This run uses the IHP SG13G2 PDK with a modified .lib file. The gates' delay, capacitance and power values were changed, so the results differ from those of the original IHP SG13G2. The other PDK files (.lef, .gds, wire RC) are unchanged.

File: config.mk
export PLATFORM = ihp-sg13g2
export DESIGN_NAME = naneye_session_ctrl_flat
export DESIGN_NICKNAME = d
export VERILOG_FILES = /design/src/rtl/naneye_pkg.sv /design/src/rtl/naneye_session_ctrl_if.sv /design/src/rtl/naneye_wd_timer.sv /design/src/rtl/naneye_session_ctrl.sv /design/src/flat_wrapper.sv
export SDC_FILE = /design/constraint.sdc
export NUM_CORES = 1
export LEC_CHECK = 0
export BUFFER_PORTS_ARGS = -buffer_cell sg13g2_buf_4
export CAP_MARGIN = 40
export CORE_MARGIN = 30
export CORE_UTILIZATION = 53
export CTS_BUF_LIST = sg13g2_buf_16
export CTS_CLUSTER_SIZE = 8
export DETAILED_ROUTE_END_ITERATION = 12
export LIB_FILES = /design/modified/sg13g2_stdcell_typ_1p20V_25C.lib
export PLACE_DENSITY = 0.85
export SLEW_MARGIN = 20
export SYNTH_ARGS = -nofsm -noshare
export SYNTH_HDL_FRONTEND = slang
export SYNTH_SLANG_ARGS = --single-unit
File: constraint.sdc
create_clock -name CLOCK -period 1.1 [get_ports CLOCK]
set_input_delay 0.11 -clock CLOCK [delete_from_list [all_inputs] [get_ports CLOCK]]
set_output_delay 0.11 -clock CLOCK [all_outputs]
set_load 0.1 [all_outputs]
File: src/rtl/naneye_pkg.sv
//------------------------------------------------------------------------------
// naneye_pkg : state encodings and widths shared with the NanEye register map
// Rev 1.0
//------------------------------------------------------------------------------
`default_nettype none

package naneye_pkg;

  localparam int STATE_W = 3;
  localparam int RETRY_W = 2;

  typedef enum logic [STATE_W-1:0] {
    ST_IDLE       = 3'd0,
    ST_RESYNC     = 3'd1,
    ST_WAIT_FRAME = 3'd2,
    ST_CONFIG     = 3'd3,
    ST_STREAM     = 3'd4,
    ST_FAULT      = 3'd5
  } state_e;

  // Width needed to hold the value term-1 (at least one bit).
  function automatic int cnt_width(input int term);
    return (term < 2) ? 1 : $clog2(term);
  endfunction

endpackage

`default_nettype wire

File: src/rtl/naneye_session_ctrl_if.sv
//------------------------------------------------------------------------------
// naneye_session_ctrl_if : control/status bundle between system and sequencer
// Rev 1.0
//------------------------------------------------------------------------------
`default_nettype none

interface naneye_session_ctrl_if #(
  parameter int C_CNT_W = 16
);
  import naneye_pkg::*;

  logic                 ENABLE;
  logic                 FRAME_START;
  logic                 CONFIG_DONE;
  logic                 DEC_ERROR;
  logic                 CFG_REQ;
  logic                 DEC_ENABLE;
  logic                 RSYNC;
  logic                 CONFIG_EN;
  logic                 STREAM_OK;
  logic                 FAULT;
  logic [STATE_W-1:0]   STATE_OUT;
  logic [RETRY_W-1:0]   RETRY_COUNT;
  logic [C_CNT_W-1:0]   FRAME_COUNT;

  modport master (
    output ENABLE, FRAME_START, CONFIG_DONE, DEC_ERROR, CFG_REQ,
    input  DEC_ENABLE, RSYNC, CONFIG_EN, STREAM_OK, FAULT,
           STATE_OUT, RETRY_COUNT, FRAME_COUNT
  );

  modport slave (
    input  ENABLE, FRAME_START, CONFIG_DONE, DEC_ERROR, CFG_REQ,
    output DEC_ENABLE, RSYNC, CONFIG_EN, STREAM_OK, FAULT,
           STATE_OUT, RETRY_COUNT, FRAME_COUNT
  );

endinterface

`default_nettype wire

File: src/rtl/naneye_wd_timer.sv
//------------------------------------------------------------------------------
// naneye_wd_timer : loadable watchdog down-counter with clear and expiry flag
// Rev 1.0
//------------------------------------------------------------------------------
`default_nettype none

module naneye_wd_timer #(
  parameter int W    = 8,
  parameter int TERM = 16
) (
  input  logic clk,
  input  logic rst,
  input  logic clr_i,
  input  logic load_i,
  input  logic en_i,
  output logic expire_o
);

  localparam logic [W-1:0] LOAD_VAL = W'(TERM - 1);

  logic [W-1:0] cnt_q;

  // Reload value TERM-1 means expiry is seen on the TERM-th running cycle.
  always_ff @(posedge clk) begin
    if (rst || clr_i || load_i) begin
      cnt_q <= LOAD_VAL;
    end else if (en_i && (cnt_q != '0)) begin
      cnt_q <= cnt_q - W'(1);
    end
  end

  assign expire_o = en_i && !clr_i && (cnt_q == '0);

endmodule

`default_nettype wire

File: src/rtl/naneye_session_ctrl.sv
//------------------------------------------------------------------------------
// naneye_session_ctrl : NanEye receive-chain bring-up, config and recovery FSM
// Rev 1.0
//------------------------------------------------------------------------------
`default_nettype none

module naneye_session_ctrl
  import naneye_pkg::*;
#(
  parameter int C_FRAME_TIMEOUT = 4800000,
  parameter int C_CFG_TIMEOUT   = 2048,
  parameter int C_RSYNC_LEN     = 16,
  parameter int C_MAX_RETRY     = 3,
  parameter int C_CNT_W         = 16
) (
  input  logic                  CLOCK,
  input  logic                  RESET,
  naneye_session_ctrl_if.slave  bus
);

  localparam int FRM_W = cnt_width(C_FRAME_TIMEOUT);
  localparam int CFG_W = cnt_width(C_CFG_TIMEOUT);
  localparam int RS_W  = cnt_width(C_RSYNC_LEN);
  localparam logic [RS_W-1:0]    RS_LAST   = RS_W'(C_RSYNC_LEN - 1);
  localparam logic [RETRY_W-1:0] RETRY_MAX = RETRY_W'(C_MAX_RETRY);

  state_e               state_q, state_d;
  logic                 pend_q, pend_d;
  logic [RETRY_W-1:0]   retry_q, retry_d, retry_inc;
  logic [C_CNT_W-1:0]   fcnt_q, fcnt_d;
  logic [RS_W-1:0]      rs_cnt_q, rs_cnt_d;
  logic                 dec_en_q, rsync_q, cfg_en_q, stream_ok_q, fault_q;
  logic                 fail;
  logic                 frm_active, cfg_active, frm_exp, cfg_exp;

  assign frm_active = (state_q == ST_WAIT_FRAME) || (state_q == ST_STREAM);
  assign cfg_active = (state_q == ST_CONFIG);

  naneye_wd_timer #(.W(FRM_W), .TERM(C_FRAME_TIMEOUT)) u_frame_wd (
    .clk      (CLOCK),
    .rst      (RESET),
    .clr_i    (!frm_active),
    .load_i   (bus.FRAME_START && frm_active),
    .en_i     (frm_active),
    .expire_o (frm_exp)
  );

  naneye_wd_timer #(.W(CFG_W), .TERM(C_CFG_TIMEOUT)) u_cfg_wd (
    .clk      (CLOCK),
    .rst      (RESET),
    .clr_i    (!cfg_active),
    .load_i   (1'b0),
    .en_i     (cfg_active),
    .expire_o (cfg_exp)
  );

  assign retry_inc = (retry_q == RETRY_MAX) ? retry_q : retry_q + RETRY_W'(1);

  always_comb begin
    state_d  = state_q;
    pend_d   = pend_q || bus.CFG_REQ;
    retry_d  = retry_q;
    fcnt_d   = fcnt_q;
    rs_cnt_d = '0;
    fail     = 1'b0;
    if (!bus.ENABLE) begin
      state_d = ST_IDLE;
      pend_d  = 1'b0;
      retry_d = '0;
    end else begin
      case (state_q)
        ST_IDLE:   state_d = ST_RESYNC;
        ST_RESYNC: begin
          pend_d = 1'b1;
          if (rs_cnt_q == RS_LAST) state_d = ST_WAIT_FRAME;
          else                     rs_cnt_d = rs_cnt_q + RS_W'(1);
        end
        ST_WAIT_FRAME: begin
          if (bus.FRAME_START) state_d = pend_q ? ST_CONFIG : ST_STREAM;
          else if (frm_exp)    fail = 1'b1;
        end
        ST_CONFIG: begin
          // A request landing with DONE keeps pending so the next frame reconfigures.
          if (bus.CONFIG_DONE) begin
            state_d = ST_STREAM;
            retry_d = '0;
            if (!bus.CFG_REQ) pend_d = 1'b0;
          end else if (cfg_exp) begin
            fail = 1'b1;
          end
        end
        ST_STREAM: begin
          if (bus.DEC_ERROR) begin
            fail = 1'b1;
          end else if (bus.FRAME_START) begin
            fcnt_d = fcnt_q + C_CNT_W'(1);
            if (pend_q) state_d = ST_CONFIG;
          end else if (frm_exp) begin
            fail = 1'b1;
          end
        end
        ST_FAULT: state_d = ST_FAULT;
        default:  state_d = ST_IDLE;
      endcase
      if (fail) begin
        retry_d = retry_inc;
        state_d = (retry_inc == RETRY_MAX) ? ST_FAULT : ST_RESYNC;
      end
    end
  end

  always_ff @(posedge CLOCK) begin
    if (RESET) begin
      state_q     <= ST_IDLE;
      pend_q      <= 1'b0;
      retry_q     <= '0;
      fcnt_q      <= '0;
      rs_cnt_q    <= '0;
      dec_en_q    <= 1'b0;
      rsync_q     <= 1'b0;
      cfg_en_q    <= 1'b0;
      stream_ok_q <= 1'b0;
      fault_q     <= 1'b0;
    end else begin
      state_q     <= state_d;
      pend_q      <= pend_d;
      retry_q     <= retry_d;
      fcnt_q      <= fcnt_d;
      rs_cnt_q    <= rs_cnt_d;
      dec_en_q    <= state_d inside {ST_WAIT_FRAME, ST_CONFIG, ST_STREAM};
      rsync_q     <= (state_d == ST_RESYNC);
      cfg_en_q    <= (state_d == ST_CONFIG) && (state_q != ST_CONFIG);
      stream_ok_q <= (state_d == ST_STREAM);
      fault_q     <= (state_d == ST_FAULT);
    end
  end

  assign bus.DEC_ENABLE  = dec_en_q;
  assign bus.RSYNC       = rsync_q;
  assign bus.CONFIG_EN   = cfg_en_q;
  assign bus.STREAM_OK   = stream_ok_q;
  assign bus.FAULT       = fault_q;
  assign bus.STATE_OUT   = state_q;
  assign bus.RETRY_COUNT = retry_q;
  assign bus.FRAME_COUNT = fcnt_q;

endmodule

`default_nettype wire

File: src/flat_wrapper.sv
// flat-port wrapper written by rule: the top's interface ports become plain ports
module naneye_session_ctrl_flat import naneye_pkg::*;
#(
  parameter int C_FRAME_TIMEOUT = 4800000,
  parameter int C_CFG_TIMEOUT   = 2048,
  parameter int C_RSYNC_LEN     = 16,
  parameter int C_MAX_RETRY     = 3,
  parameter int C_CNT_W         = 16
)
  (CLOCK, RESET, bus_ENABLE, bus_FRAME_START, bus_CONFIG_DONE, bus_DEC_ERROR, bus_CFG_REQ, bus_DEC_ENABLE, bus_RSYNC, bus_CONFIG_EN, bus_STREAM_OK, bus_FAULT, bus_STATE_OUT, bus_RETRY_COUNT, bus_FRAME_COUNT);
  naneye_session_ctrl_if #(.C_CNT_W(C_CNT_W)) bus_i ();
  input  logic CLOCK;
  input  logic RESET;
  input wire logic [$bits(bus_i.ENABLE)-1:0] bus_ENABLE;
  input wire logic [$bits(bus_i.FRAME_START)-1:0] bus_FRAME_START;
  input wire logic [$bits(bus_i.CONFIG_DONE)-1:0] bus_CONFIG_DONE;
  input wire logic [$bits(bus_i.DEC_ERROR)-1:0] bus_DEC_ERROR;
  input wire logic [$bits(bus_i.CFG_REQ)-1:0] bus_CFG_REQ;
  output wire logic [$bits(bus_i.DEC_ENABLE)-1:0] bus_DEC_ENABLE;
  output wire logic [$bits(bus_i.RSYNC)-1:0] bus_RSYNC;
  output wire logic [$bits(bus_i.CONFIG_EN)-1:0] bus_CONFIG_EN;
  output wire logic [$bits(bus_i.STREAM_OK)-1:0] bus_STREAM_OK;
  output wire logic [$bits(bus_i.FAULT)-1:0] bus_FAULT;
  output wire logic [$bits(bus_i.STATE_OUT)-1:0] bus_STATE_OUT;
  output wire logic [$bits(bus_i.RETRY_COUNT)-1:0] bus_RETRY_COUNT;
  output wire logic [$bits(bus_i.FRAME_COUNT)-1:0] bus_FRAME_COUNT;
  assign bus_i.ENABLE = bus_ENABLE;
  assign bus_i.FRAME_START = bus_FRAME_START;
  assign bus_i.CONFIG_DONE = bus_CONFIG_DONE;
  assign bus_i.DEC_ERROR = bus_DEC_ERROR;
  assign bus_i.CFG_REQ = bus_CFG_REQ;
  assign bus_DEC_ENABLE = bus_i.DEC_ENABLE;
  assign bus_RSYNC = bus_i.RSYNC;
  assign bus_CONFIG_EN = bus_i.CONFIG_EN;
  assign bus_STREAM_OK = bus_i.STREAM_OK;
  assign bus_FAULT = bus_i.FAULT;
  assign bus_STATE_OUT = bus_i.STATE_OUT;
  assign bus_RETRY_COUNT = bus_i.RETRY_COUNT;
  assign bus_FRAME_COUNT = bus_i.FRAME_COUNT;
  naneye_session_ctrl #(.C_FRAME_TIMEOUT(C_FRAME_TIMEOUT), .C_CFG_TIMEOUT(C_CFG_TIMEOUT), .C_RSYNC_LEN(C_RSYNC_LEN), .C_MAX_RETRY(C_MAX_RETRY), .C_CNT_W(C_CNT_W)) u_core (.CLOCK(CLOCK), .RESET(RESET), .bus(bus_i));
endmodule
File: ihp-sg13g2_excerpts/config.mk
# From ihp-sg13g2/config.mk (excerpt)
# A value set with ?= is a default, which the design's own settings replace.
export DONT_USE_CELLS += \
sg13g2_lgcp_1 \
sg13g2_sighold \
sg13g2_slgcp_1 \
sg13g2_dfrbp_2
export CORE_MARGIN ?= 17.5
export PLACE_DENSITY ?= 0.65
export MIN_ROUTING_LAYER    ?= Metal2
export MAX_ROUTING_LAYER    ?= Metal5
File: ihp-sg13g2_excerpts/tech.lef
# From ihp-sg13g2/lef/sg13g2_tech.lef (excerpt)
LAYER Metal1
  TYPE ROUTING ;
  DIRECTION HORIZONTAL ;
  PITCH 0.42 ;
  WIDTH 0.16 ;
END Metal1
LAYER Metal2
  TYPE ROUTING ;
  DIRECTION VERTICAL ;
  PITCH 0.48 ;
  WIDTH 0.20 ;
END Metal2
LAYER Metal3
  TYPE ROUTING ;
  DIRECTION HORIZONTAL ;
  PITCH 0.42 ;
  WIDTH 0.20 ;
END Metal3
LAYER Metal4
  TYPE ROUTING ;
  DIRECTION VERTICAL ;
  PITCH 0.48 ;
  WIDTH 0.20 ;
END Metal4
LAYER Metal5
  TYPE ROUTING ;
  DIRECTION HORIZONTAL ;
  PITCH 0.42 ;
  WIDTH 0.20 ;
END Metal5
# From ihp-sg13g2/lef/sg13g2_stdcell.lef (excerpt)
SITE CoreSite
  CLASS CORE ;
  SIZE 0.48 BY 3.78 ;
END CoreSite
File: ihp-sg13g2_excerpts/setRC.tcl
# From ihp-sg13g2/setRC.tcl (excerpt)
# Resistance in kohm and capacitance in pF, per um of wire. Final timing uses extracted values instead.
set_layer_rc -layer Metal2 -resistance 2.53519E-03 -capacitance 1.69121E-04
set_layer_rc -layer Metal3 -resistance 1.54329E-03 -capacitance 1.82832E-04
set_layer_rc -layer Metal4 -resistance 6.31424E-04 -capacitance 1.66454E-04
set_layer_rc -layer Metal5 -resistance 6.84051E-04 -capacitance 8.57431E-05
set_wire_rc -signal -resistance 2.07259E-03 -capacitance 1.73072E-04
set_wire_rc -clock -resistance 2.48603E-03 -capacitance 1.44812E-04
File: ihp-sg13g2_excerpts/modified/cells.lib
/* modified .lib (not the original values) */
/* Excerpt of the modified library that the flow read. Cells: for some kinds of gate, the type with
   the most total area after synthesis (run 1). It also covers part of the worst setup path after
   layout (run 1). Delay tables are given for some arcs of that path, cut to the rows and columns
   near its slews and loads. Of an arc's conditions, only those that set its delay on the path are
   kept. The other tables are samples, cut to their first index points. Other cells, attributes and
   tables are omitted. */
/* /design/modified/sg13g2_stdcell_typ_1p20V_25C.lib (modified) */
library (sg13g2_stdcell_typ_1p20V_25C) {
  delay_model : table_lookup;
  capacitive_load_unit (1,pf);
  leakage_power_unit : "1pW";
  time_unit : "1ns";
  voltage_unit : "1V";
  input_threshold_pct_fall : 50;
  input_threshold_pct_rise : 50;
  nom_voltage : 1.2;
  output_threshold_pct_fall : 50;
  output_threshold_pct_rise : 50;
  slew_lower_threshold_pct_fall : 20;
  slew_lower_threshold_pct_rise : 20;
  slew_upper_threshold_pct_fall : 80;
  slew_upper_threshold_pct_rise : 80;
  power_lut_template (POWER_7x7ds1) {
    variable_1 : input_transition_time;
    variable_2 : total_output_net_capacitance;
  }
  lu_table_template (TIMING_DELAY_7x7ds1) {
    variable_1 : input_net_transition;
    variable_2 : total_output_net_capacitance;
  }
  power_lut_template (passive_POWER_7x1ds1) {
    variable_1 : input_transition_time;
  }
  cell (sg13g2_a21oi_1) {
    area : 9.072;
    cell_leakage_power : 187.742;
    pin (Y) {
      direction : "output";
      function : "!((A1*A2)+B1)";
      timing () {
        related_pin : "A1";
        timing_sense : negative_unate;
        timing_type : combinational;
        cell_rise (TIMING_DELAY_7x7ds1) {
          index_1 ("0.0186, 0.0966, 0.174");
          index_2 ("0.001, 0.0234");
          values ( \
            "0.0309607, 0.117944", \
            "0.0479475, 0.139367", \
            "0.0572462, 0.157378" \
          );
        }
      }
    }
    pin (A1) {
      direction : "input";
      capacitance : 0.00283308;
    }
    pin (A2) {
      direction : "input";
      capacitance : 0.00286652;
    }
    pin (B1) {
      direction : "input";
      capacitance : 0.00270559;
    }
  }
  cell (sg13g2_and2_1) {
    area : 9.072;
    cell_leakage_power : 345.401;
    pin (X) {
      direction : "output";
      function : "(A*B)";
    }
    pin (A) {
      direction : "input";
      capacitance : 0.00312735;
    }
    pin (B) {
      direction : "input";
      capacitance : 0.00311943;
    }
  }
  cell (sg13g2_and2_2) {
    area : 10.8864;
    pin (X) {
      direction : "output";
      function : "(A*B)";
      timing () {
        related_pin : "A";
        timing_sense : positive_unate;
        timing_type : combinational;
        cell_fall (TIMING_DELAY_7x7ds1) {
          index_1 ("0.0966, 0.174");
          index_2 ("0.001, 0.0468");
          values ( \
            "0.0895338, 0.143592", \
            "0.111259, 0.167013" \
          );
        }
      }
    }
    pin (A) {
      direction : "input";
      capacitance : 0.00312253;
    }
    pin (B) {
      direction : "input";
      capacitance : 0.00314046;
    }
  }
  cell (sg13g2_buf_1) {
    area : 7.2576;
    cell_leakage_power : 280.205;
    pin (X) {
      direction : "output";
      function : "A";
      timing () {
        related_pin : "A";
        timing_sense : positive_unate;
        timing_type : combinational;
        cell_fall (TIMING_DELAY_7x7ds1) {
          index_1 ("0.0186, 0.0966, 0.174, 0.3294");
          index_2 ("0.001, 0.0234");
          values ( \
            "0.0405777, 0.0830761", \
            "0.0658206, 0.109445", \
            "0.0811742, 0.125867", \
            "0.102198, 0.149834" \
          );
        }
      }
    }
    pin (A) {
      direction : "input";
      capacitance : 0.00224076;
    }
  }
  cell (sg13g2_dfrbpq_1) {
    area : 48.9888;
    cell_leakage_power : 1327.34;
    pin (Q) {
      direction : "output";
      function : "IQ";
      timing () {
        related_pin : "CLK";
        timing_sense : non_unate;
        timing_type : rising_edge;
        cell_fall (TIMING_DELAY_7x7ds1) {
          index_1 ("0.0186, 0.0966");
          index_2 ("0.001, 0.0234, 0.039");
          values ( \
            "0.0941138, 0.127562, 0.148676", \
            "0.117055, 0.15058, 0.171778" \
          );
        }
      }
    }
    pin (CLK) {
      direction : "input";
      capacitance : 0.00271429;
      internal_power () {
        rise_power (passive_POWER_7x1ds1) {
          index_1 ("0.0186, 0.0966, 0.174");
          values ( \
            "0.0133666, 0.0128992, 0.0129311" \
          );
        }
      }
    }
    pin (D) {
      direction : "input";
      capacitance : 0.00139123;
    }
    pin (RESET_B) {
      direction : "input";
      capacitance : 0.00498493;
    }
    ff (IQ,IQN) {
      clear : "RESET_B'";
      clocked_on : "CLK";
      next_state : "D";
    }
  }
  cell (sg13g2_inv_1) {
    area : 5.4432;
    cell_leakage_power : 107.105;
    pin (Y) {
      direction : "output";
      function : "!(A)";
      timing () {
        related_pin : "A";
        timing_sense : negative_unate;
        timing_type : combinational;
        cell_rise (TIMING_DELAY_7x7ds1) {
          index_1 ("0.0186, 0.0966");
          index_2 ("0.001, 0.0234");
          values ( \
            "0.0108993, 0.0449954", \
            "0.0211117, 0.0675109" \
          );
        }
      }
    }
    pin (A) {
      direction : "input";
      capacitance : 0.00349829;
    }
  }
  cell (sg13g2_mux2_1) {
    area : 18.144;
    cell_leakage_power : 566.58;
    pin (X) {
      direction : "output";
      function : "(!S*A0)+(S*A1)";
      timing () {
        related_pin : "S";
        timing_sense : negative_unate;
        timing_type : combinational;
        when : "(A0 * !A1)";
        cell_rise (TIMING_DELAY_7x7ds1) {
          index_1 ("0.0186, 0.0966, 0.174");
          index_2 ("0.001, 0.0234, 0.039");
          values ( \
            "0.0785822, 0.125667, 0.155371", \
            "0.101227, 0.148382, 0.178096", \
            "0.11531, 0.162447, 0.192107" \
          );
        }
      }
    }
    pin (A0) {
      direction : "input";
      capacitance : 0.00333666;
    }
    pin (A1) {
      direction : "input";
      capacitance : 0.00346153;
    }
    pin (S) {
      direction : "input";
      capacitance : 0.00606037;
    }
  }
  cell (sg13g2_nand3_1) {
    area : 9.072;
    cell_leakage_power : 142.983;
    pin (Y) {
      direction : "output";
      function : "!(A*B*C)";
    }
    pin (A) {
      direction : "input";
      capacitance : 0.00302376;
    }
    pin (B) {
      direction : "input";
      capacitance : 0.00315996;
    }
    pin (C) {
      direction : "input";
      capacitance : 0.00312813;
    }
  }
  cell (sg13g2_nand4_1) {
    area : 10.8864;
    pin (Y) {
      direction : "output";
      function : "!(A*B*C*D)";
      timing () {
        related_pin : "A";
        timing_sense : negative_unate;
        timing_type : combinational;
        cell_fall (TIMING_DELAY_7x7ds1) {
          index_1 ("0.0966, 0.174, 0.3294");
          index_2 ("0.001, 0.0234");
          values ( \
            "0.0674599, 0.218296", \
            "0.0823794, 0.245223", \
            "0.103733, 0.293887" \
          );
        }
      }
    }
    pin (A) {
      direction : "input";
      capacitance : 0.00301458;
    }
    pin (B) {
      direction : "input";
      capacitance : 0.00316086;
    }
    pin (C) {
      direction : "input";
      capacitance : 0.00318052;
    }
    pin (D) {
      direction : "input";
      capacitance : 0.00314931;
    }
  }
  cell (sg13g2_nor2_1) {
    area : 7.2576;
    cell_leakage_power : 133.507;
    pin (Y) {
      direction : "output";
      function : "!(A+B)";
      internal_power () {
        related_pin : "B";
        rise_power (POWER_7x7ds1) {
          index_1 ("0.0186, 0.0966");
          index_2 ("0.001, 0.0234, 0.039");
          values ( \
            "0.00208262, 0.00247215, 0.00247449", \
            "0.00200484, 0.002236, 0.00226911" \
          );
        }
      }
    }
    pin (A) {
      direction : "input";
      capacitance : 0.00407451;
    }
    pin (B) {
      direction : "input";
      capacitance : 0.00391154;
    }
  }
  cell (sg13g2_nor4_2) {
    area : 21.7728;
    pin (Y) {
      direction : "output";
      function : "!(A+B+C+D)";
      timing () {
        related_pin : "A";
        timing_sense : negative_unate;
        timing_type : combinational;
        cell_rise (TIMING_DELAY_7x7ds1) {
          index_1 ("0.0186, 0.0966");
          index_2 ("0.001, 0.0468");
          values ( \
            "0.0989716, 0.343641", \
            "0.121627, 0.366787" \
          );
        }
      }
    }
    pin (A) {
      direction : "input";
      capacitance : 0.0077169;
    }
    pin (B) {
      direction : "input";
      capacitance : 0.00766099;
    }
    pin (C) {
      direction : "input";
      capacitance : 0.00760056;
    }
    pin (D) {
      direction : "input";
      capacitance : 0.00741552;
    }
  }
  cell (sg13g2_o21ai_1) {
    area : 9.072;
    cell_leakage_power : 343.194;
    pin (Y) {
      direction : "output";
      function : "!((A1+A2)*B1)";
      timing () {
        related_pin : "A1";
        timing_sense : negative_unate;
        timing_type : combinational;
        cell_rise (TIMING_DELAY_7x7ds1) {
          index_1 ("0.0186, 0.0966");
          index_2 ("0.001, 0.0234");
          values ( \
            "0.0421101, 0.140885", \
            "0.0600694, 0.1613" \
          );
        }
      }
      internal_power () {
        related_pin : "B1";
        rise_power (POWER_7x7ds1) {
          index_1 ("0.0186, 0.0966, 0.174");
          index_2 ("0.001, 0.0234, 0.039");
          values ( \
            "0.0014327, 0.00186716, 0.00186071", \
            "0.00130295, 0.00166749, 0.00170045", \
            "0.00142839, 0.00154511, 0.00166046" \
          );
        }
      }
    }
    pin (A1) {
      direction : "input";
      capacitance : 0.00367499;
    }
    pin (A2) {
      direction : "input";
      capacitance : 0.00364125;
    }
    pin (B1) {
      direction : "input";
      capacitance : 0.0034985;
    }
  }
  cell (sg13g2_or4_1) {
    area : 14.5152;
    cell_leakage_power : 225.878;
    pin (X) {
      direction : "output";
      function : "(A+B+C+D)";
      timing () {
        related_pin : "C";
        timing_sense : positive_unate;
        timing_type : combinational;
        cell_fall (TIMING_DELAY_7x7ds1) {
          index_1 ("0.0186, 0.0966");
          index_2 ("0.0234, 0.039");
          values ( \
            "0.225061, 0.262258", \
            "0.248437, 0.285484" \
          );
        }
      }
    }
    pin (A) {
      direction : "input";
      capacitance : 0.00354535;
    }
    pin (B) {
      direction : "input";
      capacitance : 0.0034211;
    }
    pin (C) {
      direction : "input";
      capacitance : 0.00337621;
    }
    pin (D) {
      direction : "input";
      capacitance : 0.00326374;
    }
  }
  cell (sg13g2_tiehi) {
    area : 7.2576;
    cell_leakage_power : 138.778;
    pin (L_HI) {
      direction : "output";
      function : "1";
    }
  }
  cell (sg13g2_xor2_1) {
    area : 14.5152;
    cell_leakage_power : 334.519;
    pin (X) {
      direction : "output";
      function : "(A^B)";
      timing () {
        related_pin : "A";
        timing_sense : non_unate;
        timing_type : combinational;
        cell_rise (TIMING_DELAY_7x7ds1) {
          index_1 ("0.0186, 0.0966");
          index_2 ("0.001, 0.0234, 0.039");
          values ( \
            "0.0293631, 0.0953335, 0.140516", \
            "0.0436698, 0.111883, 0.157214" \
          );
        }
      }
    }
    pin (A) {
      direction : "input";
      capacitance : 0.00545801;
    }
    pin (B) {
      direction : "input";
      capacitance : 0.00487883;
    }
  }
}
The following results are with the modified .lib, not the original.
Cells and area after synthesis (run 1), for the excerpt's cell types
Cells by type
  dfrbpq_1: number 65, total area 3184.3 sq um
  o21ai_1: number 33, total area 299.4 sq um
  nor2_1: number 36, total area 261.3 sq um
  nand3_1: number 24, total area 217.7 sq um
  xor2_1: number 12, total area 174.2 sq um
  a21oi_1: number 19, total area 172.4 sq um
  or4_1: number 9, total area 130.6 sq um
  nor4_2: number 5, total area 108.9 sq um
  nand4_1: number 9, total area 98.0 sq um
  and2_1: number 8, total area 72.6 sq um
  mux2_1: number 4, total area 72.6 sq um
  inv_1: number 11, total area 59.9 sq um
  buf_1: number 7, total area 50.8 sq um
  and2_2: number 1, total area 10.9 sq um
  tiehi: number 1, total area 7.3 sq um
  other types (15): number 110, total area 1126.7 sq um
  total: number 354, total area 6047.4 sq um

Slew, load and delay along the final worst setup path (run 1)
With extracted wires. A load is pins plus wire; the timer also models wire resistance, so a delay can differ from the table's value at that load.
Launch
  kind: register to register
  clock arrival at the launching flip-flop: 0.1505 ns
Arcs
  dfrbpq_1: pins CLK to Q, edge in and out rise to fall, input wire delay 0.0000 ns, input transition 0.0165 ns, fanout 6, output load 0.0326 pF, arc delay 0.1392 ns
  nor4_2: pins A to Y, edge in and out fall to rise, input wire delay 0.0003 ns, input transition 0.0642 ns, fanout 2, output load 0.0143 pF, arc delay 0.1834 ns
  nand4_1: pins A to Y, edge in and out rise to fall, input wire delay 0.0003 ns, input transition 0.1562 ns, fanout 2, output load 0.0064 pF, arc delay 0.1176 ns
  buf_1: pins A to X, edge in and out fall to fall, input wire delay 0.0000 ns, input transition 0.0985 ns, fanout 1, output load 0.0051 pF, arc delay 0.0741 ns
  or4_1: pins C to X, edge in and out fall to fall, input wire delay 0.0001 ns, input transition 0.0214 ns, fanout 5, output load 0.0276 pF, arc delay 0.2355 ns
  and2_2: pins A to X, edge in and out fall to fall, input wire delay 0.0008 ns, input transition 0.1034 ns, fanout 4, output load 0.0257 pF, arc delay 0.1205 ns
  mux2_1: pins S to X, edge in and out fall to rise, input wire delay 0.0004 ns, input transition 0.0455 ns, fanout 1, output load 0.0039 pF, arc delay 0.0926 ns
End of the path
  arrival: 1.1151 ns
  data required time: 1.1824 ns
  setup slack: 0.0673 ns

The following results are with the modified .lib, not the original.
==> summary.txt, run 1 <==
Outcome
  • Status: finished, violations left
  • Failing checks: max-fanout violations

Detailed routing
  • DRC Markers: 0
  • WL/cell: 22.1 um
  • Via count: 2940
  • Routed WL: 11.1 mm
  • Drt pass-1 iters: 4
  • Initial drt markers: 260
  • Vias per cell: 5.87
  • DRT antenna net count: 0

Critical path
  • Worst setup EP type: flip-flop
  • Req. time, crit path: 1.18 ns
  • Levels on crit path: 6
  • CP Max Fanout: 6
  • R2R setup slack: 0.07 ns
  • Critical R2R Launch: u_core.u_frame_wd.cnt_q[6]
  • Cells on worst reg2reg path: 6
  • Worst Setup Path Type: reg2reg
  • Count of buffer and inverter cells on the critical path: 1
  • Worst path slowest cell: or4_1
  • CP startpoint kind: flip-flop
  • Worst setup startpoint: u_core.u_frame_wd.cnt_q[6]
  • Crit-path cells: nor4_2 > nand4_1 > buf_1 > or4_1 > and2_2 > mux2_1
  • Largest delay share family, worst path: simple AND/OR/NAND/NOR gates
  • Worst stage delay on the critical path: 0.24 ns
  • FF-to-FF End: u_core.bus.RETRY_COUNT[0]
  • Worst Setup EP: u_core.bus.RETRY_COUNT[0]
  • CP arrival: 1.12 ns

Run
  • Max_cap viols: 0

STA
  • Final period util: 93.9%
  • Hold slack: 0.0860 ns
  • Worst slew pin tran: 0.251 ns
  • Fmax: 0.968 GHz
  • Setup tns final: 0 ns
  • Final Setup Violations: 0
  • Tmin final: 1.03 ns
  • Clk_skew: 0.00371 ns
  • Max-fanout violation count: 1
  • Final worst slack: 0.0673 ns
  • Slew Limit Fails: 0
  • Max_slew headroom: 90.0%
  • Final hold violation count: 0

Synthesis
  • Yosys warns: 1
  • Sequential fraction of the synthesis area: 52.7%
  • Mapped cell area: 6050 um^2
  • Yosys top cell area share: 52.7%
  • Main synth FF type: dfrbpq_1
  • Post-synthesis instance total: 354
  • Leading area contributor after synthesis: dfrbpq_1
  • Synth Area per Inst: 17.1 um^2
  • Seq cells post-synth: 65
  • Ranking of synthesized cells by area: dfrbpq_1 (53%), o21ai_1 (5.0%), nor2_1 (4.3%), nand3_1 (3.6%), nand2_1 (2.9%)
  • Dominant cell by count in the synthesized netlist: dfrbpq_1
  • Post-synth cell types: 30
  • Synth cell count leaders: dfrbpq_1 (65), nor2_1 (36), o21ai_1 (33)

Floorplanning
  • Core box area: 11300 um^2
  • DIE AREA: 27800 um^2
  • I/O Pins: 33
  • Tap cells: 0
  • Die height: 167 um
  • Starting density of the core: 53.6%
  • Die Width: 167 um
  • Row cnt: 28

Layout
  • Final core occ: 70.8%
  • Final instance area: 7990 um^2
  • Final #Nets: 495
  • Syn-to-layout area delta: 32.1%
  • Share of layout cells above drive strength 1: 12.2%
  • Antenna Cells: 0

Clocking
  • Clock root buffer: buf_16
  • CTS buffer count: 17
  • H-tree depth: 4
  • CTS Hold Buffers Added: 0
  • Reg clk slew, reported paths: 0.02 ns
  • Clk sinks: 65
  • Clk buf depth: 2
  • CTS tree: done
  • Skew-Pair Late Insertion Delay: 0.15 ns

Power
  • Max VDD drop: 12.3 mV
  • Pwr per Cell Area: 971 nW/um^2
  • P_leak: 638 nW

Global routing
  • Global route total overflow: 0
  • Initial antenna violation count: 0
  • First-pass GRT wire length: 17.7 mm
  • Vias in the first global route: 2797
  • Largest net degree at the start of global routing: 17
  • Gr usage total: 5.51%

Placed design
  • Placer's final routability congestion estimate: 0.523
  • Place WS: 0.0489 ns
  • DP Area: 7110 um^2
  • # port buffers: 32
  • HPWL after DPL: 8.27 mm

Hold path
  • Hold Path Class: in2reg
-- kinds of logic after synthesis --
kind of cell,share of synthesized area [%]
XOR/XNOR,5.52
AND/OR/NAND/NOR,29.5
multiplexers,1.20
other,0.120
AO/OA/AOI/OAI,8.91
flip-flops,52.7
buffers and inverters,2.13
-- worst register-to-register path: cells and delay by family (launching register included) --
family                 cells  stage delay [ns]
multiplexers               1             0.09
flip-flops                 1             0.14
AND/OR/NAND/NOR            4             0.66
buffers and inverters      1             0.07
-- report_power, final --
part,total (W),switching [W],internal [W]
sequential,0.00372,0.00000478,0.00372
clock,0.00392,0.000874,0.00305
combinational,0.000111,0.0000767,0.0000341
total,0.00776,0.000956,0.00680
-- through the flow --
stage               cells  total power, W
finish                501         0.00776
global route          501         0.00791
CTS                   500         0.00779
detailed placement    468         0.00385
global placement      468         0.00385
floorplan             418         0.00381
-- layer usage --
metal	GRT usage (%)	vias to the layer above	wire length (um)
Metal1	-	1530	-
Metal2	14.8	1299	5960
Metal3	7.95	111	4490
Metal4	0.0476	0	635
Metal5	0	-	0
-- worst min-delay path by stage --
| stage | startpoint | to | depth (start not counted) |
|---|---|---|---|
| 2_1_floorplan | u_core.u_frame_wd.cnt_q[22] | u_core.u_frame_wd.cnt_q[22] | 2 |
| 3_3_place_gp | u_core.u_frame_wd.cnt_q[22] | u_core.u_frame_wd.cnt_q[22] | 2 |
| 3_5_place_dp | u_core.u_frame_wd.cnt_q[22] | u_core.u_frame_wd.cnt_q[22] | 2 |
| 4_1_cts | RESET | u_core.bus.FRAME_COUNT[11] | 2 |
| 5_1_grt | RESET | u_core.bus.FRAME_COUNT[14] | 2 |
| 6_report | RESET | u_core.bus.FRAME_COUNT[11] | 2 |
-- flip-flops by register name (all words and copies together) (netlist names) --
| name | count |
|---|---|
| u_core.u_frame_wd.cnt_q | 23 |
| u_core.bus.FRAME_COUNT | 16 |
| u_core.u_cfg_wd.cnt_q | 11 |
| u_core.rs_cnt_q | 4 |
| u_core.bus.STATE_OUT | 3 |
| u_core.bus.RETRY_COUNT | 2 |
| u_core.bus.CONFIG_EN | 1 |
| u_core.bus.DEC_ENABLE | 1 |
| u_core.bus.FAULT | 1 |
| u_core.bus.RSYNC | 1 |
| u_core.bus.STREAM_OK | 1 |
| u_core.pend_q | 1 |
-- placed cells by master, fill, tap and decap left out, drive strengths merged --
cell    netlist  layout
or2           7       7
nor2b         5       5
mux2          4       4
a21o          1       1
xor2         12      12
a221oi        3       3
nand2b       12      12
buf           9      77
nor2         36      36
nor4         10      10
inv          11      26
nand2        24      24
o21ai        33      33
and2          9       9
or3          10      10
or4           9       9
a22oi         1       1
a21oi        19      19
nor3         18      18
and3          2       2
nand3b        6       6
nand3        24      24
tiehi         1      65
dfrbpq       65      65
xnor2        11      11
and4          3       3
nand4         9       9
-- timing repair --
action / 4_1_cts / 5_1_grt
setup buffers: 0 / 1
endpoints found under the setup margin: 0 / 6
gates resized for setup: 0 / 2
-- cell type report --
| cell class | count | area, um^2 |
|---|---|---|
| clock inverters | 15 | 81.6 |
| fillers | 479 | 3290 |
| tie cells | 65 | 472 |
| flip-flops and latches | 65 | 3190 |
| multi-input cells | 268 | 2740 |
| inverters | 11 | 59.9 |
| repair buffers | 60 | 670 |
| clock buffers | 17 | 771 |
No activity file was read; power rests on OpenSTA's default activity.
==> run 2: changes to the inputs <==
--- a/config.mk
+++ b/config.mk
@@ -5,8 +5,8 @@
 export SDC_FILE = /design/constraint.sdc
 export NUM_CORES = 1
 export LEC_CHECK = 0
+export ABC_AREA = 1
 export BUFFER_PORTS_ARGS = -buffer_cell sg13g2_buf_4
-export CAP_MARGIN = 40
 export CORE_MARGIN = 30
 export CORE_UTILIZATION = 53
 export CTS_BUF_LIST = sg13g2_buf_16
The following results are with the modified .lib, not the original.
==> run 2 against run 1 <==
The flow finishes with violations (max-fanout violations, negative setup slack). First-iteration DRC count did not move. Sequential power about the same. Utilization up 4.7 points. Combinational power up 6%. Non-clock buffer count up 20. Highest routed layer unchanged.
==> summary.txt, run 2 <==
Outcome
  • Status: finished, violations left
  • Failing checks: max-fanout violations, negative setup slack

STA
  • RSZ-0062 raised after global routing: yes
  • Final period util: 107% (+13 points)
  • Fmax: 0.851 GHz (-12%)
  • Setup tns final: -0.952 ns (-0.952 ns)
  • Final hold violation count: 0 (unchanged)
  • Max_slew headroom: 88.9% (-1.1 points)
  • Slew Limit Fails: 0 (unchanged)
  • Final Setup Violations: 27 (+27)
  • Tmin final: 1.18 ns (+0.143 ns)
  • Worst slew pin tran: 0.278 ns (+0.0271 ns)
  • Final worst slack: -0.0753 ns (-0.143 ns)
  • Max-fanout violation count: 1 (unchanged)
  • Clk_skew: 0.00471 ns (+0.000992 ns)

Synthesis
  • Leading area contributor after synthesis: dfrbpq_1
  • Seq cells post-synth: 65 (unchanged)
  • Main synth FF type: dfrbpq_1
  • Dominant cell by count in the synthesized netlist: inv_1
  • Synth Area per Inst: 14.9 um^2 (-13%)
  • Yosys warns: 1 (unchanged)
  • Post-synth cell types: 27 (-10%)
  • Post-synthesis instance total: 393 (+11%)
  • Mapped cell area: 5840 um^2 (-3.4%)
  • Yosys top cell area share: 54.5% (+1.9 points)
  • Ranking of synthesized cells by area: dfrbpq_1 (55%), nand2_1 (7.7%), inv_1 (6.6%), nand3_1 (5.7%), a21oi_1 (4.8%)
  • Synth cell count leaders: inv_1 (71), dfrbpq_1 (65), nand2_1 (62)
  • Sequential fraction of the synthesis area: 54.5% (+1.9 points)

Placed design
  • Place WS: 0.000128 ns (-0.0488 ns)
  • # port buffers: 32 (unchanged)
  • Placer's final routability congestion estimate: 0.512 (-2.0%)
  • Placed Cells: 500 (+6.8%)
  • DP Area: 6850 um^2 (-3.6%)
  • HPWL after DPL: 7.99 mm (-3.4%)

Layout
  • Biggest register: u_core.u_frame_wd.cnt_q
  • Final instance area: 8070 um^2 (+0.98%)
  • Most common cell after layout, fill and taps aside: inv_1
  • Syn-to-layout area delta: 38.1%
  • Final core occ: 75.5% (+4.7 points)
  • Most frequent cells in the layout: inv_1 (80), tiehi (65), dfrbpq_1 (59), nand2_1 (54), buf_1 (42)
  • Max reg flops: 23 (unchanged)
  • Antenna Cells: 0 (unchanged)
  • Final Non-Filler Cells: 563 (+12%)
  • Share of layout cells above drive strength 1: 17.6% (+5.4 points)
  • Final #Nets: 557 (+13%)

Critical path
  • Cells on worst reg2reg path: 17 (+11)
  • R2R setup slack: -0.08 ns (-0.14 ns)
  • Worst path slowest cell: dfrbpq_2
  • Worst Setup Path Type: reg2reg
  • Worst Setup EP: u_core.u_frame_wd.cnt_q[9]
  • CP arrival: 1.26 ns (+0.14 ns)
  • Critical R2R Launch: u_core.u_frame_wd.cnt_q[0]
  • FF-to-FF End: u_core.u_frame_wd.cnt_q[9]
  • Worst setup EP type: flip-flop
  • Levels on crit path: 17 (+11)
  • Worst setup startpoint: u_core.u_frame_wd.cnt_q[0]
  • Worst stage delay on the critical path: 0.11 ns (-0.13 ns)
  • Largest delay share family, worst path: simple AND/OR/NAND/NOR gates
  • Count of buffer and inverter cells on the critical path: 6 (+5)
  • CP Max Fanout: 5 (-1)
  • Crit-path cells: inv_2 > nand3_1 > nor2_1 > nand2_1 > inv_1 > nand3_1 > buf_4 > nor2_2 > nand2_2 > inv_2 > buf_2 > nor2b_2 > buf_8 > nand3b_1 > or2_1 > nand2_1 > a21oi_1
  • CP startpoint kind: flip-flop
  • Req. time, crit path: 1.18 ns (about the same)

Detailed routing
  • Drt pass-1 iters: 4 (unchanged)
  • WL/cell: 22.8 um (+3.1%)
  • Initial drt markers: 260 (unchanged)
  • Vias per cell: 5.59 (-4.7%)
  • Via count: 3149 (+7.1%)
  • Routed WL: 12.8 mm (+16%)
  • DRC Markers: 0 (unchanged)
  • DRT antenna net count: 0 (unchanged)

Floorplanning
  • Die height: 165 um (-1.1%)
  • Starting density of the core: 54.7% (+1.1 points)
  • Tap cells: 0 (unchanged)
  • DIE AREA: 27200 um^2 (-2.2%)
  • Row cnt: 27 (-3.6%)
  • Core box area: 10700 um^2 (-5.3%)
  • Die Width: 165 um (-1.1%)
  • I/O Pins: 33 (unchanged)

Clocking
  • CTS buffer count: 17 (unchanged)
  • Clock root buffer: buf_16
  • Clk buf depth: 2 (unchanged)
  • CTS tree: done
  • Skew-Pair Late Insertion Delay: 0.16 ns (about the same)
  • Clk sinks: 65 (unchanged)
  • Reg clk slew, reported paths: 0.02 ns (about the same)
  • H-tree depth: 4 (unchanged)

Global routing
  • First-pass GRT wire length: 17.0 mm (-3.8%)
  • Largest net degree at the start of global routing: 17 (unchanged)
  • Global route total overflow: 0 (unchanged)
  • Gr usage total: 5.64% (+0.13 points)
  • Vias in the first global route: 2798 (+0.036%)
  • Initial antenna violation count: 0 (unchanged)

Power
  • P_leak: 534 nW (-16%)
  • NetSw: 0.000973 W (+1.8%)
  • Clock share of power: 50.6% (about the same)
  • Pwr per Cell Area: 964 nW/um^2 (-0.71%)
  • Sequential Power Share: 47.9% (about the same)
  • Max VDD drop: 7.83 mV (-36%)
  • Sw Ratio: 12.5% (+0.19 points)
  • Combinational share of power: 1.5% (about the same)
  • Internal power: 0.00680 W (about the same)

Run
  • Max_cap viols: 0 (unchanged)

Hold path
  • Hold Path Class: in2reg
-- run 2: cells by family (layout without fill, tap and decap cells) --
family                 count (synthesis)  after routing  share of synthesized area, %
AND/OR/NAND/NOR                      191            191                          28.0
buffers and inverters                 81            187                          7.92
flip-flops                            65             65                          54.5
AO/OA/AOI/OAI                         48             48                          7.73
XOR/XNOR                               7              7                          1.74
other                                  1             65                         0.124
-- run 2: worst min-delay path by stage --
stage,from,to,depth (start not counted)
finish,RESET,u_core.bus.STATE_OUT[0],2
detailed placement,u_core.u_frame_wd.cnt_q[0],u_core.u_frame_wd.cnt_q[0],1
global placement,u_core.u_frame_wd.cnt_q[0],u_core.u_frame_wd.cnt_q[0],1
global route,RESET,u_core.bus.STATE_OUT[0],2
CTS,RESET,u_core.bus.STATE_OUT[0],2
floorplan,u_core.u_frame_wd.cnt_q[0],u_core.u_frame_wd.cnt_q[0],1
-- run 2: repair_timing --
| item | 4_1_cts | 5_1_grt |
|---|---|---|
| resized for setup | 5 | 26 |
| hold buffers | 0 | 0 |
| pin swaps | 0 | 15 |
| endpoints found under the setup margin | 14 | 30 |
| setup buffers | 1 | 30 |
-- run 2: power groups by stage --
stage	logic [W]	registers (W)	clock network, W
CTS	0.000101	0.00373	0.00395
floorplan	0.0000495	0.00376	0
global placement	0.0000966	0.00375	0
detailed placement	0.0000975	0.00375	0
finish	0.000118	0.00373	0.00393
global route	0.000128	0.00373	0.00405
-- run 2: worst reg2reg max path, stage delays in order, from the launching register on --
cell and delay (ns):
dfrbpq_2 0.11, inv_2 0.02, nand3_1 0.06, nor2_1 0.10, nand2_1 0.08, inv_1 0.04, nand3_1 0.07, buf_4 0.08
nor2_2 0.07, nand2_2 0.05, inv_2 0.02, buf_2 0.05, nor2b_2 0.05, buf_8 0.07, nand3b_1 0.06, or2_1 0.10
nand2_1 0.05, a21oi_1 0.05
-- run 2: final cells by class --
| class | count | area (um^2) |
|---|---|---|
| multi-input cells | 246 | 2270 |
| repair buffers | 80 | 849 |
| clock inverters | 15 | 81.6 |
| tie cells | 65 | 472 |
| clock buffers | 17 | 771 |
| fillers | 440 | 2610 |
| inverters | 75 | 430 |
| flip-flops and latches | 65 | 3200 |
-- run 2: layer usage --
layer | GRT usage [%] | vias up | wire (um)
Metal1 | - | 1578 | -
Metal3 | 8.13 | 144 | 4700
Metal2 | 15.2 | 1427 | 7290
Metal5 | 0 | - | 0
Metal4 | 0.0338 | 0 | 847
-- run 2: through the flow --
stage	hold WS, ns	power, W
after CTS	0.0702	0.00778
after global placement	0.172	0.00384
final	0.0834	0.00778
after detailed placement	0.173	0.00384
after floorplan	0.164	0.00381
after global routing	0.0778	0.00791
